[src/rtl/cla_mod_counter.sv]
// Modulo-MODULO up/down counter whose next count comes from a GROUP-bit carry-lookahead incrementer/decrementer.
// Optional macro SATURATE_EN: hold at the range limits instead of wrapping (wrap stays 0).
module cla_mod_counter #(
    parameter int unsigned WIDTH  = 8,
    parameter int unsigned GROUP  = 4,
    parameter int unsigned MODULO = 2 ** WIDTH
) (
    input  logic             clk,
    input  logic             rst,
    input  logic             clr,
    input  logic             load,
    input  logic [WIDTH-1:0] load_val,
    input  logic             en,
    input  logic             up,
    output logic [WIDTH-1:0] count,
    output logic             tc,
    output logic             wrap
);

    localparam int unsigned      NGRP    = (WIDTH + GROUP - 1) / GROUP;
    localparam logic [WIDTH-1:0] MAX_CNT = WIDTH'(MODULO - 1);
    localparam logic [WIDTH:0]   MOD_EXT = (WIDTH + 1)'(MODULO);

    logic [WIDTH-1:0] count_q, count_d;
    logic             wrap_q, wrap_d;
    logic [NGRP-1:0]  gc_c;
    logic [WIDTH-1:0] cin_c;
    logic             acc_c;
    logic             load_over_c;

    // Lookahead: a bit "propagates" when it is 1 counting up or 0 counting down.
    // Group carries chain through group-propagate terms; each bit then ANDs its
    // group carry with the in-group prefix, so there is no bit-serial ripple.
    always_comb begin
        gc_c    = '0;
        cin_c   = '0;
        acc_c   = 1'b0;
        gc_c[0] = 1'b1;
        for (int unsigned g = 1; g < NGRP; g++) begin
            acc_c = gc_c[g-1];
            for (int unsigned j = (g - 1) * GROUP; j < g * GROUP; j++) begin
                acc_c = acc_c & (count_q[j] ~^ up);
            end
            gc_c[g] = acc_c;
        end
        for (int unsigned i = 0; i < WIDTH; i++) begin
            acc_c = gc_c[i / GROUP];
            for (int unsigned j = (i / GROUP) * GROUP; j < i; j++) begin
                acc_c = acc_c & (count_q[j] ~^ up);
            end
            cin_c[i] = acc_c;
        end
    end

    assign tc          = up ? (count_q == MAX_CNT) : (count_q == '0);
    assign load_over_c = ({1'b0, load_val} >= MOD_EXT);

    // Next-state: clr > load > en; at the range limit the lookahead result is replaced.
    always_comb begin
        count_d = count_q;
        wrap_d  = 1'b0;
        if (clr) begin
            count_d = '0;
        end else if (load) begin
            count_d = load_over_c ? MAX_CNT : load_val;
        end else if (en) begin
            if (tc) begin
`ifdef SATURATE_EN
                count_d = count_q;
`else
                count_d = up ? '0 : MAX_CNT;
                wrap_d  = 1'b1;
`endif
            end else begin
                count_d = count_q ^ cin_c;
            end
        end
    end

    always_ff @(posedge clk) begin
        if (rst) begin
            count_q <= '0;
            wrap_q  <= 1'b0;
        end else begin
            count_q <= count_d;
            wrap_q  <= wrap_d;
        end
    end

    assign count = count_q;
    assign wrap  = wrap_q;

endmodule

[config.mk]
export PLATFORM = ihp-sg13g2
export DESIGN_NAME = cla_mod_counter
export DESIGN_NICKNAME = d
export VERILOG_FILES = /design/src/rtl/cla_mod_counter.sv
export SDC_FILE = /design/constraint.sdc
export NUM_CORES = 1
export LEC_CHECK = 0
export BUFFER_PORTS_ARGS = -buffer_cell sg13g2_buf_2
export CORE_AREA = 18 18 81 84
export DETAILED_ROUTE_END_ITERATION = 12
export DIE_AREA = 0 0 99 102
export PLACE_DENSITY_LB_ADDON = 0.3
export SYNTH_ARGS = -nofsm -noshare
export SYNTH_HDL_FRONTEND = slang
export SYNTH_SLANG_ARGS = --single-unit
[constraint.sdc]
create_clock -name clk -period 0.9 [get_ports clk]
set_input_delay 0.09 -clock clk [delete_from_list [all_inputs] [get_ports clk]]
set_output_delay 0.09 -clock clk [all_outputs]
set_load 0.01 [all_outputs]
[ihp-sg13g2_excerpts/config.mk]
# From ihp-sg13g2/config.mk (excerpt)
# The design's config.mk overrides what is set with ?=.
export DONT_USE_CELLS += \
sg13g2_lgcp_1 \
sg13g2_sighold \
sg13g2_slgcp_1 \
sg13g2_dfrbp_2
export IO_PLACER_V ?= Metal2
export IO_PLACER_H ?= Metal3
export MIN_ROUTING_LAYER    ?= Metal2
export MAX_ROUTING_LAYER    ?= Metal5
[ihp-sg13g2_excerpts/tech.lef]
# From ihp-sg13g2/lef/sg13g2_tech.lef (excerpt)
LAYER Metal1
  TYPE ROUTING ;
  DIRECTION HORIZONTAL ;
  PITCH 0.42 ;
  WIDTH 0.16 ;
END Metal1
LAYER Metal2
  TYPE ROUTING ;
  DIRECTION VERTICAL ;
  PITCH 0.48 ;
  WIDTH 0.20 ;
END Metal2
LAYER Metal3
  TYPE ROUTING ;
  DIRECTION HORIZONTAL ;
  PITCH 0.42 ;
  WIDTH 0.20 ;
END Metal3
LAYER Metal4
  TYPE ROUTING ;
  DIRECTION VERTICAL ;
  PITCH 0.48 ;
  WIDTH 0.20 ;
END Metal4
LAYER Metal5
  TYPE ROUTING ;
  DIRECTION HORIZONTAL ;
  PITCH 0.42 ;
  WIDTH 0.20 ;
END Metal5
# From ihp-sg13g2/lef/sg13g2_stdcell.lef (excerpt)
SITE CoreSite
  CLASS CORE ;
  SIZE 0.48 BY 3.78 ;
END CoreSite
[ihp-sg13g2_excerpts/setRC.tcl]
# From ihp-sg13g2/setRC.tcl (excerpt)
# kohm/um and pF/um, for estimates until the routed wires are extracted.
set_layer_rc -layer Metal2 -resistance 2.53519E-03 -capacitance 1.69121E-04
set_layer_rc -layer Metal3 -resistance 1.54329E-03 -capacitance 1.82832E-04
set_layer_rc -layer Metal4 -resistance 6.31424E-04 -capacitance 1.66454E-04
set_layer_rc -layer Metal5 -resistance 6.84051E-04 -capacitance 8.57431E-05
set_wire_rc -signal -resistance 2.07259E-03 -capacitance 1.73072E-04
set_wire_rc -clock -resistance 2.48603E-03 -capacitance 1.44812E-04
[ihp-sg13g2_excerpts/cells.lib]
/* Parts of the Liberty data used for synthesis and timing (excerpt, values as in the source).
   Cells: for some kinds of gate, the type with the most instances after synthesis of the first run.
   It also covers part of the worst setup path after layout of the first run. Delay tables are given
   for some arcs of that path. Other cells, attributes and tables are omitted. */
/* ihp-sg13g2/lib/sg13g2_stdcell_typ_1p20V_25C.lib */
library (sg13g2_stdcell_typ_1p20V_25C) {
  delay_model : table_lookup;
  capacitive_load_unit (1,pf);
  leakage_power_unit : "1pW";
  time_unit : "1ns";
  voltage_unit : "1V";
  nom_temperature : 25;
  nom_voltage : 1.2;
  operating_conditions (sg13g2_stdcell_typ_1p20V_25C) {
    process : 1;
    temperature : 25;
    voltage : 1.2;
  }
  lu_table_template (TIMING_DELAY_7x7ds1) {
    variable_1 : input_net_transition;
    variable_2 : total_output_net_capacitance;
  }
  cell (sg13g2_a21oi_1) {
    area : 9.072;
    cell_leakage_power : 114.477;
    pin (Y) {
      direction : "output";
      function : "!((A1*A2)+B1)";
      max_capacitance : 0.3;
    }
    pin (A1) {
      direction : "input";
      capacitance : 0.00301392;
      rise_capacitance : 0.00298592;
      fall_capacitance : 0.00304192;
    }
    pin (A2) {
      direction : "input";
      capacitance : 0.00304949;
      rise_capacitance : 0.00309582;
      fall_capacitance : 0.00300316;
    }
    pin (B1) {
      direction : "input";
      capacitance : 0.00287829;
      rise_capacitance : 0.0029488;
      fall_capacitance : 0.00280779;
    }
  }
  cell (sg13g2_buf_2) {
    area : 9.072;
    pin (X) {
      direction : "output";
      function : "A";
      max_capacitance : 0.6;
      timing () {
        related_pin : "A";
        timing_sense : positive_unate;
        timing_type : combinational;
        cell_rise (TIMING_DELAY_7x7ds1) {
          index_1 ("0.0186, 0.0966, 0.174, 0.3294, 0.6408, 1.263, 2.5074");
          index_2 ("0.001, 0.0468, 0.078, 0.1296, 0.216, 0.36, 0.6");
          values ( \
            "0.0560683, 0.126202, 0.169967, 0.241918, 0.362315, 0.562233, 0.895548", \
            "0.0935084, 0.164723, 0.20844, 0.280341, 0.400506, 0.601202, 0.934418", \
            "0.117733, 0.190429, 0.234213, 0.306203, 0.42641, 0.626761, 0.960431", \
            "0.152792, 0.229717, 0.272788, 0.344359, 0.46425, 0.664215, 0.997503", \
            "0.200937, 0.287749, 0.330368, 0.401223, 0.520785, 0.719891, 1.05289", \
            "0.26609, 0.368462, 0.411913, 0.48229, 0.601108, 0.800279, 1.13212", \
            "0.354724, 0.48041, 0.528316, 0.600564, 0.719995, 0.917843, 1.24889" \
          );
        }
      }
    }
    pin (A) {
      direction : "input";
      capacitance : 0.00261926;
      rise_capacitance : 0.002663;
      fall_capacitance : 0.00257552;
    }
  }
  cell (sg13g2_dfrbpq_1) {
    area : 48.9888;
    cell_leakage_power : 510.516;
    pin (Q) {
      direction : "output";
      function : "IQ";
      max_capacitance : 0.3;
    }
    pin (CLK) {
      direction : "input";
      capacitance : 0.00276968;
      rise_capacitance : 0.00296935;
      fall_capacitance : 0.00253673;
    }
    pin (D) {
      direction : "input";
      capacitance : 0.00141962;
      rise_capacitance : 0.00140953;
      fall_capacitance : 0.00142972;
    }
    pin (RESET_B) {
      direction : "input";
      capacitance : 0.00508666;
      rise_capacitance : 0.00509659;
      fall_capacitance : 0.00507838;
    }
    ff (IQ,IQN) {
      clear : "RESET_B'";
      clocked_on : "CLK";
      next_state : "D";
    }
  }
  cell (sg13g2_nand3_1) {
    area : 9.072;
    cell_leakage_power : 87.1848;
    pin (Y) {
      direction : "output";
      function : "!(A*B*C)";
      max_capacitance : 0.3;
    }
    pin (A) {
      direction : "input";
      capacitance : 0.00287977;
      rise_capacitance : 0.00291574;
      fall_capacitance : 0.0028438;
    }
    pin (B) {
      direction : "input";
      capacitance : 0.00300949;
      rise_capacitance : 0.00311491;
      fall_capacitance : 0.00290407;
    }
    pin (C) {
      direction : "input";
      capacitance : 0.00297917;
      rise_capacitance : 0.00310025;
      fall_capacitance : 0.00285809;
    }
  }
  cell (sg13g2_o21ai_1) {
    area : 9.072;
    cell_leakage_power : 126.64;
    pin (Y) {
      direction : "output";
      function : "!((A1+A2)*B1)";
      max_capacitance : 0.3;
      timing () {
        related_pin : "A1";
        timing_sense : negative_unate;
        timing_type : combinational;
        cell_rise (TIMING_DELAY_7x7ds1) {
          index_1 ("0.0186, 0.0966, 0.174, 0.3294, 0.6408, 1.263, 2.5074");
          index_2 ("0.001, 0.0234, 0.039, 0.0648, 0.108, 0.18, 0.3");
          values ( \
            "0.0668415, 0.223627, 0.330984, 0.508018, 0.804765, 1.29807, 2.12143", \
            "0.0953483, 0.256032, 0.363672, 0.540956, 0.837477, 1.33134, 2.15476", \
            "0.113884, 0.283765, 0.391799, 0.569293, 0.86581, 1.36012, 2.18272", \
            "0.14018, 0.334521, 0.447091, 0.626565, 0.923634, 1.41808, 2.24234", \
            "0.177062, 0.419033, 0.545726, 0.737104, 1.04045, 1.5361, 2.35958", \
            "0.230108, 0.545586, 0.69841, 0.92049, 1.25197, 1.76604, 2.59242", \
            "0.311662, 0.729801, 0.929623, 1.20332, 1.59581, 2.17108, 3.04503" \
          );
        }
      }
    }
    pin (A1) {
      direction : "input";
      capacitance : 0.00337155;
      rise_capacitance : 0.00346418;
      fall_capacitance : 0.00327892;
    }
    pin (A2) {
      direction : "input";
      capacitance : 0.0033406;
      rise_capacitance : 0.00352754;
      fall_capacitance : 0.00315366;
    }
    pin (B1) {
      direction : "input";
      capacitance : 0.00320963;
      rise_capacitance : 0.00329962;
      fall_capacitance : 0.00311964;
    }
  }
  cell (sg13g2_or4_1) {
    area : 14.5152;
    cell_leakage_power : 124.109;
    pin (X) {
      direction : "output";
      function : "(A+B+C+D)";
      max_capacitance : 0.3;
    }
    pin (A) {
      direction : "input";
      capacitance : 0.00258785;
      rise_capacitance : 0.00260102;
      fall_capacitance : 0.00257468;
    }
    pin (B) {
      direction : "input";
      capacitance : 0.00249715;
      rise_capacitance : 0.00253225;
      fall_capacitance : 0.00246206;
    }
    pin (C) {
      direction : "input";
      capacitance : 0.00246439;
      rise_capacitance : 0.00251537;
      fall_capacitance : 0.00241342;
    }
    pin (D) {
      direction : "input";
      capacitance : 0.00238229;
      rise_capacitance : 0.00248657;
      fall_capacitance : 0.00227801;
    }
  }
}
* Use of the excerpt's cells after synthesis of the first run *
cells by type
  library cell                   number  total area (µm²)
  dfrbpq_1                       9       440.9
  nand3_1                        9       81.6
  a21oi_1                        7       63.5
  o21ai_1                        7       63.5
  or4_1                          5       72.6
  types not in the excerpt (21)  51      531.5
  total                          88      1253.6

* Slew, load and delay along the final worst setup path of the first run *
Extracted parasitics: loads include the wires, and delays are computed at the effective capacitance, not at the whole load.

start of the path
  path kind = reg2out
  clock arrival at the launching flip-flop = 0.1606 ns

arc by arc
  library cell  pins      transitions   wire delay to the input (ns)  input slew (ns)  fanout  load capacitance (pF)  cell delay (ns)  arrival at the output (ns)
  dfrbpq_2      CLK to Q  rise to rise  0.0000                        0.0600           5       0.0231                 0.2218           0.3824
  and4_2        C to X    rise to rise  0.0005                        0.0588           3       0.0113                 0.2013           0.5843
  nand2_1       A to Y    rise to fall  0.0001                        0.0566           1       0.0055                 0.0619           0.6462
  o21ai_1       A1 to Y   fall to rise  0.0001                        0.0481           2       0.0101                 0.1419           0.7882
  buf_2         A to X    rise to rise  0.0001                        0.1342           1       0.0136                 0.1250           0.9133

end of the path
  arrival time = 0.9135 ns
  data required time = 0.8100 ns
  setup slack = -0.1035 ns

==> impl_metrics.ini, run 1 <==
[outcome]
status = finished, violations left
violations = negative setup slack

[global_route]
top_usage_layer = Metal2
grt_pass1_vias = 724
use_metal4_pct = 0
antenna_found_initial = 0
grt_overflow = 0
grt_pass1_wl_um = 4280
use_metal3_pct = 6.09
grt_max_degree = 9
gr-usage-metal2_pct = 9.97
groute.usage.overall_pct = 3.92

[sta]
fin_crit_sh_pct = 111
hold_viol_final = 0
timing.final.ws_setup_ps = -103
rsz0062_at_grt = true
drv_fanout = 0
whs_ps = 105
relSlewSlack_pct = 88.8
tightest_slew_ps = 280
finalSetupViolations = 7
period_minus_slack_ps = 1000
fin_worst_skew_ps = 4.36
fmax_ghz = 0.997
drv_slew = 0

[drt]
drt_iter0_drc = 69
firstDrtPassIters = 4
wire_per_inst_um = 19.7
viasPerCell = 5.26
route.detailed.drc = 0
wl_um = 2840
ant_nets = 0
dr_total_vias = 757

[floorplanning]
core-area_sq_um = 4010
initial_core_util_pct = 31.3
num_tap_cells = 0
dieArea_sq_um = 10100
die_w_um = 99
die_h_um = 102
ios = 24
rows = 17

[yosys]
netlist_area_sq_um = 1250
synth_compound_area_share_pct = 13.7
synth_cells = 88
synth_seq_cells = 9
synth-main-ff-cell = dfrbpq_1
synth_largest_area_cell = dfrbpq_1
synth_comb_area_leader = simple AND/OR/NAND/NOR gates
synth-simple-area-share_pct = 36.6
synth.area.top_cells = dfrbpq_1 (35%), nand3_1 (6.5%), or4_1 (5.8%), a21oi_1 (5.1%), o21ai_1 (5.1%)
yosys_warnings = 1
yosys.area.top_type_share_pct = 35.2
ys_seq_area_share_pct = 35.2
synth_xor_area_share_pct = 5.79
synth.distinct_cells = 26
ys_top_cells_by_count = dfrbpq_1 (9), nand3_1 (9), a21oi_1 (7), o21ai_1 (7), nand2_1 (6)
synthMuxAreaShare_pct = 1.45
synth.avg_cell_area_sq_um = 14.2

[layout]
regArea_sq_um = 446
diodes = 0
fillers = 263
drive_gt1_share_pct = 24.3
fin_nets = 159
area_growth_pct = 34.7
finalNonFillerCells = 144
utilization_pct = 42.1
multi_input_area_sq_um = 728

[clock_network]
clock_sink_count = 9
cts_buffer_depth = 2
cts_tree = done
cts.hold.buffers_added = 0
cts_buffers = 3
clk_latency_ps = 160
htreeDepth = 1
clk_pin_slew_ps = 60
ctsRootBufferMaster = buf_2

[worst_hold_path]
worstHoldStart = load_val[0]
min_path_type = in2reg

[critical_path]
critPathRequiredTime_ps = 810
cp_top_family = simple AND/OR/NAND/NOR gates
crit_slowest_cell = dfrbpq_2
crit_path_start = count[2]
crit_arrival_ps = 910
path_max_fanout = 5
crit_buf_inv = 1
r2r_start = count[0]
worstSetupPathType = reg2out
crit_chain = and4_2 > nand2_1 > o21ai_1 > buf_2
critPathLaunchType = flop
max_stage_delay_ps = 220
cp-end-kind = output pin

[placement]
dp_hpwl_um = 2270
dp.cells = 131
finalWeightedCongestion = 0.474
place_ws_ps = -27.0
io_buffers = 23

[power_and_ir_drop]
leakage_uw = 0.151
pwr_density_cell_nw_per_um2 = 535
power_uw = 903
max-vdd-ir-drop_uv = 3150

[flow_run]
max_cap_violations = 0
## cell type report
type                            count  share of cell area (%)
Multi-Input combinational cell     70                    43.1
Sequential cell                     9                    26.4
Timing Repair Buffer               48                    23.4
Tie cell                            9                    3.87
Clock buffer                        3                    1.61
Inverter                            4                    1.29
Clock inverter                      1                   0.322
## stage by stage
stage          instance area (sq um)  TNS, ps
2_1_floorplan                   1320    -31.8
3_3_place_gp                    1580    -4.62
3_5_place_dp                    1580    -27.9
4_1_cts                         1640     -344
5_1_grt                         1690     -977
6_report                        1690     -390
## cell usage in the layout (no fill, tap or decap), types with 3 or more instances in the layout
| cell type | synthesis | routed |
|---|---|---|
| buf_2 | 0 | 29 |
| buf_1 | 2 | 22 |
| nand3_1 | 9 | 9 |
| tiehi | 1 | 9 |
| o21ai_1 | 7 | 7 |
| nand2_1 | 6 | 6 |
| a21oi_1 | 7 | 6 |
| dfrbpq_1 | 9 | 6 |
| nor2_1 | 5 | 5 |
| inv_1 | 4 | 5 |
| or4_1 | 5 | 5 |
| and2_1 | 4 | 4 |
| nor3_1 | 4 | 4 |
| nand2b_1 | 3 | 3 |
| xor2_1 | 3 | 3 |
| nand4_1 | 3 | 3 |
| a22oi_1 | 3 | 3 |
| dfrbpq_2 | 0 | 3 |
## cell families (layout without fill, tap and decap cells)
kind of cell,Yosys count,in the layout
mux,1,1
other cells,1,9
simple gates,46,46
xor+xnor,5,5
compound gates,18,18
flops,9,9
buf+inv,8,56
## flip-flops by register name (all words and copies together), names as in the netlist
name	cells
count	8
wrap	1
## tightest hold or removal path, delay by kind of cell
family,cells,cell delay [ps]
buf+inv,1,60
compound gates,1,50
simple gates,1,40
## routing by layer
| layer | vias up | part of all wire [%] | routed length, um |
|---|---|---|---|
| Metal1 | 428 | - | - |
| Metal3 | 11 | 40 | 1150 |
| Metal2 | 318 | 57 | 1620 |
| Metal5 | - | 0 | 0 |
| Metal4 | 0 | 2.7 | 76 |
## power by group
part | internal [uW] | switching (uW)
Combinational | 82.1 | 85.4
Clock | 69.7 | 91.3
Sequential | 561 | 14.1
## what timing repair did
action,CTS,global route
pin swaps,3,5
endpoints found under the setup margin,6,7
setup buffers,3,7
resized for setup,1,2
## path summary, 6_finish.rpt
check,to,slack (ps),cells past startpoint
max,tc,-100,4
min,count[0],100,3
min reg2reg,count[2],460,3
max reg2reg,count[3],-70,6
Note: power is estimated with default switching activity, not from simulation.
==> inputs of run 2 (changes only) <==
--- a/config.mk
+++ b/config.mk
@@ -10,6 +10,7 @@
 export DETAILED_ROUTE_END_ITERATION = 12
 export DIE_AREA = 0 0 99 102
 export PLACE_DENSITY_LB_ADDON = 0.3
+export SETUP_SLACK_MARGIN = 0.5
 export SYNTH_ARGS = -nofsm -noshare
 export SYNTH_HDL_FRONTEND = slang
 export SYNTH_SLANG_ARGS = --single-unit
==> run 2 against run 1 <==
Compared with the run above:
- the run still ends with negative setup slack unresolved
- critical path type unchanged
- count of clock-buffer cells in the layout is the same
- first-iteration DRC count shrank 14%
- largest cell class unchanged
- global-route usage grew 0.49 points
- clock skew grew 2.6 ps
==> impl_metrics.ini, run 2 (synthesis results as in run 1) <==
[clock_network]
htreeDepth = 1
clock_sink_count = 9
cts_buffers = 3
clk_pin_slew_ps = 60
ctsRootBufferMaster = buf_2
clk_latency_ps = 160
cts_buffer_depth = 2
cts_tree = done
cts.hold.buffers_added = 0

[sta]
drv_slew = 0
fin_tns_setup_ps = -618
hold_viol_final = 0
rsz0062_at_grt = true
timing.final.ws_setup_ps = -125
fmax_ghz = 0.975
tightest_slew_ps = 322
period_minus_slack_ps = 1030
relSlewSlack_pct = 87.2
finalSetupViolations = 8
drv_fanout = 0
fin_crit_sh_pct = 114
fin_worst_skew_ps = 6.99

[global_route]
grt_pass1_vias = 827
grt_pass1_wl_um = 4940
top_usage_layer = Metal2
gr-usage-metal2_pct = 11.8
antenna_found_initial = 0
grt_max_degree = 9
groute.usage.overall_pct = 4.41
use_metal3_pct = 6.43
grt_overflow = 0
use_metal4_pct = 0

[critical_path]
crit_buf_inv = 2
worstSetupPathType = reg2out
crit_arrival_ps = 940
critPathRequiredTime_ps = 810
crit_chain = nor4_2 > buf_2 > nand3_1 > o21ai_1 > buf_2
crit_slowest_cell = dfrbpq_2
r2r_start = count[0]
cp-end-kind = output pin
max_stage_delay_ps = 210
cp_top_family = simple AND/OR/NAND/NOR gates
critPathLaunchType = flop
crit_path_start = count[1]
cp_common_cell = buf_2
path_max_fanout = 4

[drt]
wire_per_inst_um = 20.4
ant_nets = 0
dr_total_vias = 806
drt_iter0_drc = 59
wl_um = 3070
viasPerCell = 5.34
route.detailed.drc = 0
firstDrtPassIters = 4

[floorplanning]
rows = 17
die_w_um = 99
num_tap_cells = 0
die_h_um = 102
dieArea_sq_um = 10100
ios = 24
initial_core_util_pct = 31.3
core-area_sq_um = 4010

[layout]
final_area_sq_um = 1910
regArea_sq_um = 455
drive_gt1_share_pct = 34.4
fin_nets = 166
final_cell_mix = buf_2 (30), buf_1 (19), nand3_1 (9), tiehi (9), buf_8 (9)
fillers = 254
diodes = 0
finalNonFillerCells = 151
area_growth_pct = 52.0
multi_input_area_sq_um = 735
layout_commonest_cell = buf_2
largest_register_ffs = 8

[placement]
finalWeightedCongestion = 0.467
place_area_sq_um = 1580
io_buffers = 23
dp.cells = 130
dp_hpwl_um = 2340

[power_and_ir_drop]
leakage_uw = 0.144
power.share.switching_pct = 21.3
p_clk_share_pct = 17.0
pwr_density_cell_nw_per_um2 = 499
p_switching_uw = 202
p_seq_share_pct = 60.5
max-vdd-ir-drop_uv = 4720
intPower_uw = 749
comb_power_share_pct = 22.5

[flow_run]
max_cap_violations = 0

[worst_hold_path]
worstHoldStart = load_val[0]
min_path_type = in2reg

[outcome]
status = finished, violations left
violations = negative setup slack
-- run 2: per-stage QoR --
step           util [%]  setup slack (ps)  total power (uW)  hold slack (ps)
3_3_place_gp       39.4              18.8               733              271
5_1_grt            47.5              -183              1000             81.7
2_1_floorplan         -             -26.3               676              203
3_5_place_dp       39.4             -23.9               737              272
6_report           47.5              -125               951             92.5
4_1_cts            45.3              -118               943             85.4
-- run 2: worst min-delay path, cell delays in order --
cell     delay, ps
buf_2           60
nand2_1         30
a21oi_1         50
-- run 2: routing by layer --
layer | share of wire, % | wire, um
Metal2 | 59 | 1820
Metal3 | 39 | 1190
Metal4 | 2.0 | 61
Metal5 | 0 | 0
-- run 2: final timing paths --
check	to	slack (ps)	cells after the start
hold / removal	count[0]	90	3
hold reg to reg	count[7]	420	2
setup / recovery	tc	-130	5
setup reg to reg	count[6]	-90	6
-- run 2: power groups by stage --
stage / Clock, uW / Sequential, uW / Combinational [uW]
after global placement: 0 / 583 / 150
after CTS: 174 / 576 / 193
after floorplan: 0 / 587 / 88.7
after detailed placement: 0 / 584 / 153
final: 162 / 575 / 214
after global routing: 192 / 575 / 235
-- run 2: layout make-up --
type                       instances  area share [%]
clock buffer                       3            1.43
multi-input combinational         70            38.6
inverter                           4            1.14
tie                                9            3.43
sequential                         9            23.9
clock inverter                     1           0.286
timing repair buffer              55            31.2
-- run 2: what timing repair did --
action / in CTS / in global routing
cloned: 0 / 0
hold endpoints to repair: 0 / 0
resized for setup: 20 / 9
pin swaps: 9 / 5
setup endpoints to repair: 19 / 19
setup buffers: 11 / 6
==> inputs of run 3 (changes only) <==
--- a/config.mk
+++ b/config.mk
@@ -5,10 +5,10 @@
 export SDC_FILE = /design/constraint.sdc
 export NUM_CORES = 1
 export LEC_CHECK = 0
-export BUFFER_PORTS_ARGS = -buffer_cell sg13g2_buf_2
 export CORE_AREA = 18 18 81 84
 export DETAILED_ROUTE_END_ITERATION = 12
 export DIE_AREA = 0 0 99 102
+export DONT_BUFFER_PORTS = 1
 export PLACE_DENSITY_LB_ADDON = 0.3
 export SETUP_SLACK_MARGIN = 0.5
 export SYNTH_ARGS = -nofsm -noshare
==> run 3 against run 2 <==
Compared with the run above:
- the flow still finishes with violations (negative setup slack)
- first-iteration DRC count rose by 34%
- highest routed layer unchanged
- critical endpoint is now count[6]
- critical path depth rose by 1
- worst hold slack got worse by 43 ps
- sequential power barely moved
- clock power fell by 2%
- count of clock-buffer cells in the layout did not move
- total power fell by 4.3%
- global-route usage fell by 0.18 points
- non-clock buffer count fell by 21
- via count fell by 7.3%
- maximum frequency fell by 0.43%
- combinational power fell by 18%
==> impl_metrics.ini, run 3 (synthesis results as in run 1) <==
[global_route]
gr-usage-metal2_pct = 11.8
use_metal3_pct = 5.76
groute.usage.overall_pct = 4.23
antenna_found_initial = 0
grt_max_degree = 12
use_metal4_pct = 0
grt_overflow = 0
top_usage_layer = Metal2
grt_pass1_vias = 713
grt_pass1_wl_um = 4590

[layout]
regArea_sq_um = 457
finalNonFillerCells = 130
layout_commonest_cell = buf_1
diodes = 0
drive_gt1_share_pct = 27.7
final_area_sq_um = 1710
area_growth_pct = 36.5
multi_input_area_sq_um = 737
fillers = 258
largest_register_ffs = 8
final_cell_mix = buf_1 (15), buf_2 (14), nand3_1 (9), dfrbpq_2 (9), tiehi (9)
fin_nets = 145

[floorplanning]
ios = 24
dieArea_sq_um = 10100
die_w_um = 99
rows = 17
initial_core_util_pct = 31.3
num_tap_cells = 0
core-area_sq_um = 4010
die_h_um = 102

[sta]
fmax_ghz = 0.971
fin_crit_sh_pct = 114
whs_ps = 49.0
period_minus_slack_ps = 1030
relSlewSlack_pct = 87.8
hold_viol_final = 0
finalSetupViolations = 8
tightest_slew_ps = 306
timing.final.ws_setup_ps = -130
rsz0062_at_grt = true
fin_worst_skew_ps = 0.248
drv_slew = 0
drv_fanout = 0

[drt]
ant_nets = 0
route.detailed.drc = 0
dr_total_vias = 747
firstDrtPassIters = 4
wire_per_inst_um = 22.7
drt_iter0_drc = 79
wl_um = 2950
viasPerCell = 5.75

[power_and_ir_drop]
p_switching_uw = 182
intPower_uw = 729
power.share.switching_pct = 20.0
pwr_density_cell_nw_per_um2 = 532
power_uw = 911
p_seq_share_pct = 63.3
leakage_uw = 0.153
max-vdd-ir-drop_uv = 6200
comb_power_share_pct = 19.3
p_clk_share_pct = 17.4

[placement]
place_ws_ps = -17.4
dp_hpwl_um = 2170
place_area_sq_um = 1380
finalWeightedCongestion = 0.471
dp.cells = 108
io_buffers = 0

[clock_network]
cts_buffers = 3
cts.hold.buffers_added = 0
clock_sink_count = 9
clk_pin_slew_ps = 50
htreeDepth = 1
clk_latency_ps = 160
cts_buffer_depth = 2
ctsRootBufferMaster = buf_2
cts_tree = done

[critical_path]
max_stage_delay_ps = 200
path_max_fanout = 4
crit_chain = buf_1 > buf_2 > or4_1 > mux2_1 > or4_1 > nand4_1
crit_arrival_ps = 1070
r2r_start = count[1]
critPathLaunchType = flop
cp-end-kind = flop
crit_slowest_cell = dfrbpq_2
critPathRequiredTime_ps = 940
worstSetupPathType = reg2reg
crit_path_start = count[1]
cp_common_cell = or4_1

[worst_hold_path]
min_path_type = in2reg
worstHoldStart = load

[outcome]
status = finished, violations left
violations = negative setup slack

[flow_run]
max_cap_violations = 0
-- run 3: area by class of cell --
cell class                      instances  share of cell area (%)
Tie cell                                9                    3.82
Clock inverter                          1                   0.318
Timing Repair Buffer                   34                    23.2
Inverter                                4                    1.27
Multi-Input combinational cell         70                    43.1
Sequential cell                         9                    26.7
Clock buffer                            3                    1.59
-- run 3: path summary, 6_finish.rpt --
kind	slack [ps]	cells past startpoint	to
worst min-delay path	50	2	count[0]
worst max register to register	-130	6	count[6]
worst max-delay path	-130	6	count[6]
worst min register to register	450	3	count[3]
-- run 3: metrics by stage --
| step | setup TNS, ps | utilization [%] |
|---|---|---|
| after global placement | -28.3 | 34.3 |
| after CTS | -326 | 39.7 |
| final | -512 | 42.7 |
| after floorplan | -30.3 | - |
| after global routing | -1190 | 42.7 |
| after detailed placement | -18.1 | 34.3 |
-- run 3: repair_timing --
action	CTS	global route
gates resized for setup	25	12
setup buffers	12	6
hold endpoints to repair	0	0
endpoints found under the setup margin	19	19
pin swaps	10	7
-- run 3: worst max-delay path, delay by kind of cell, from the launching register on --
kind | cells | cell delay [ps]
DFF | 1 | 200
muxes | 1 | 130
buffers and inverters | 2 | 140
and+or+nand+nor | 3 | 440
-- run 3: per-layer routing --
metal	wire [um]	share of wire (%)	vias to the layer above
Metal4	76	2.6	0
Metal1	-	-	399
Metal3	1140	39	22
Metal2	1730	59	326
Metal5	0	0	-
-- run 3: power groups by stage --
stage	combinational (uW)	sequential [uW]	clock, uW
5_1_grt	195	576	186
3_3_place_gp	113	583	0
3_5_place_dp	114	583	0
6_report	176	576	158
2_1_floorplan	88.7	587	0
4_1_cts	151	575	167
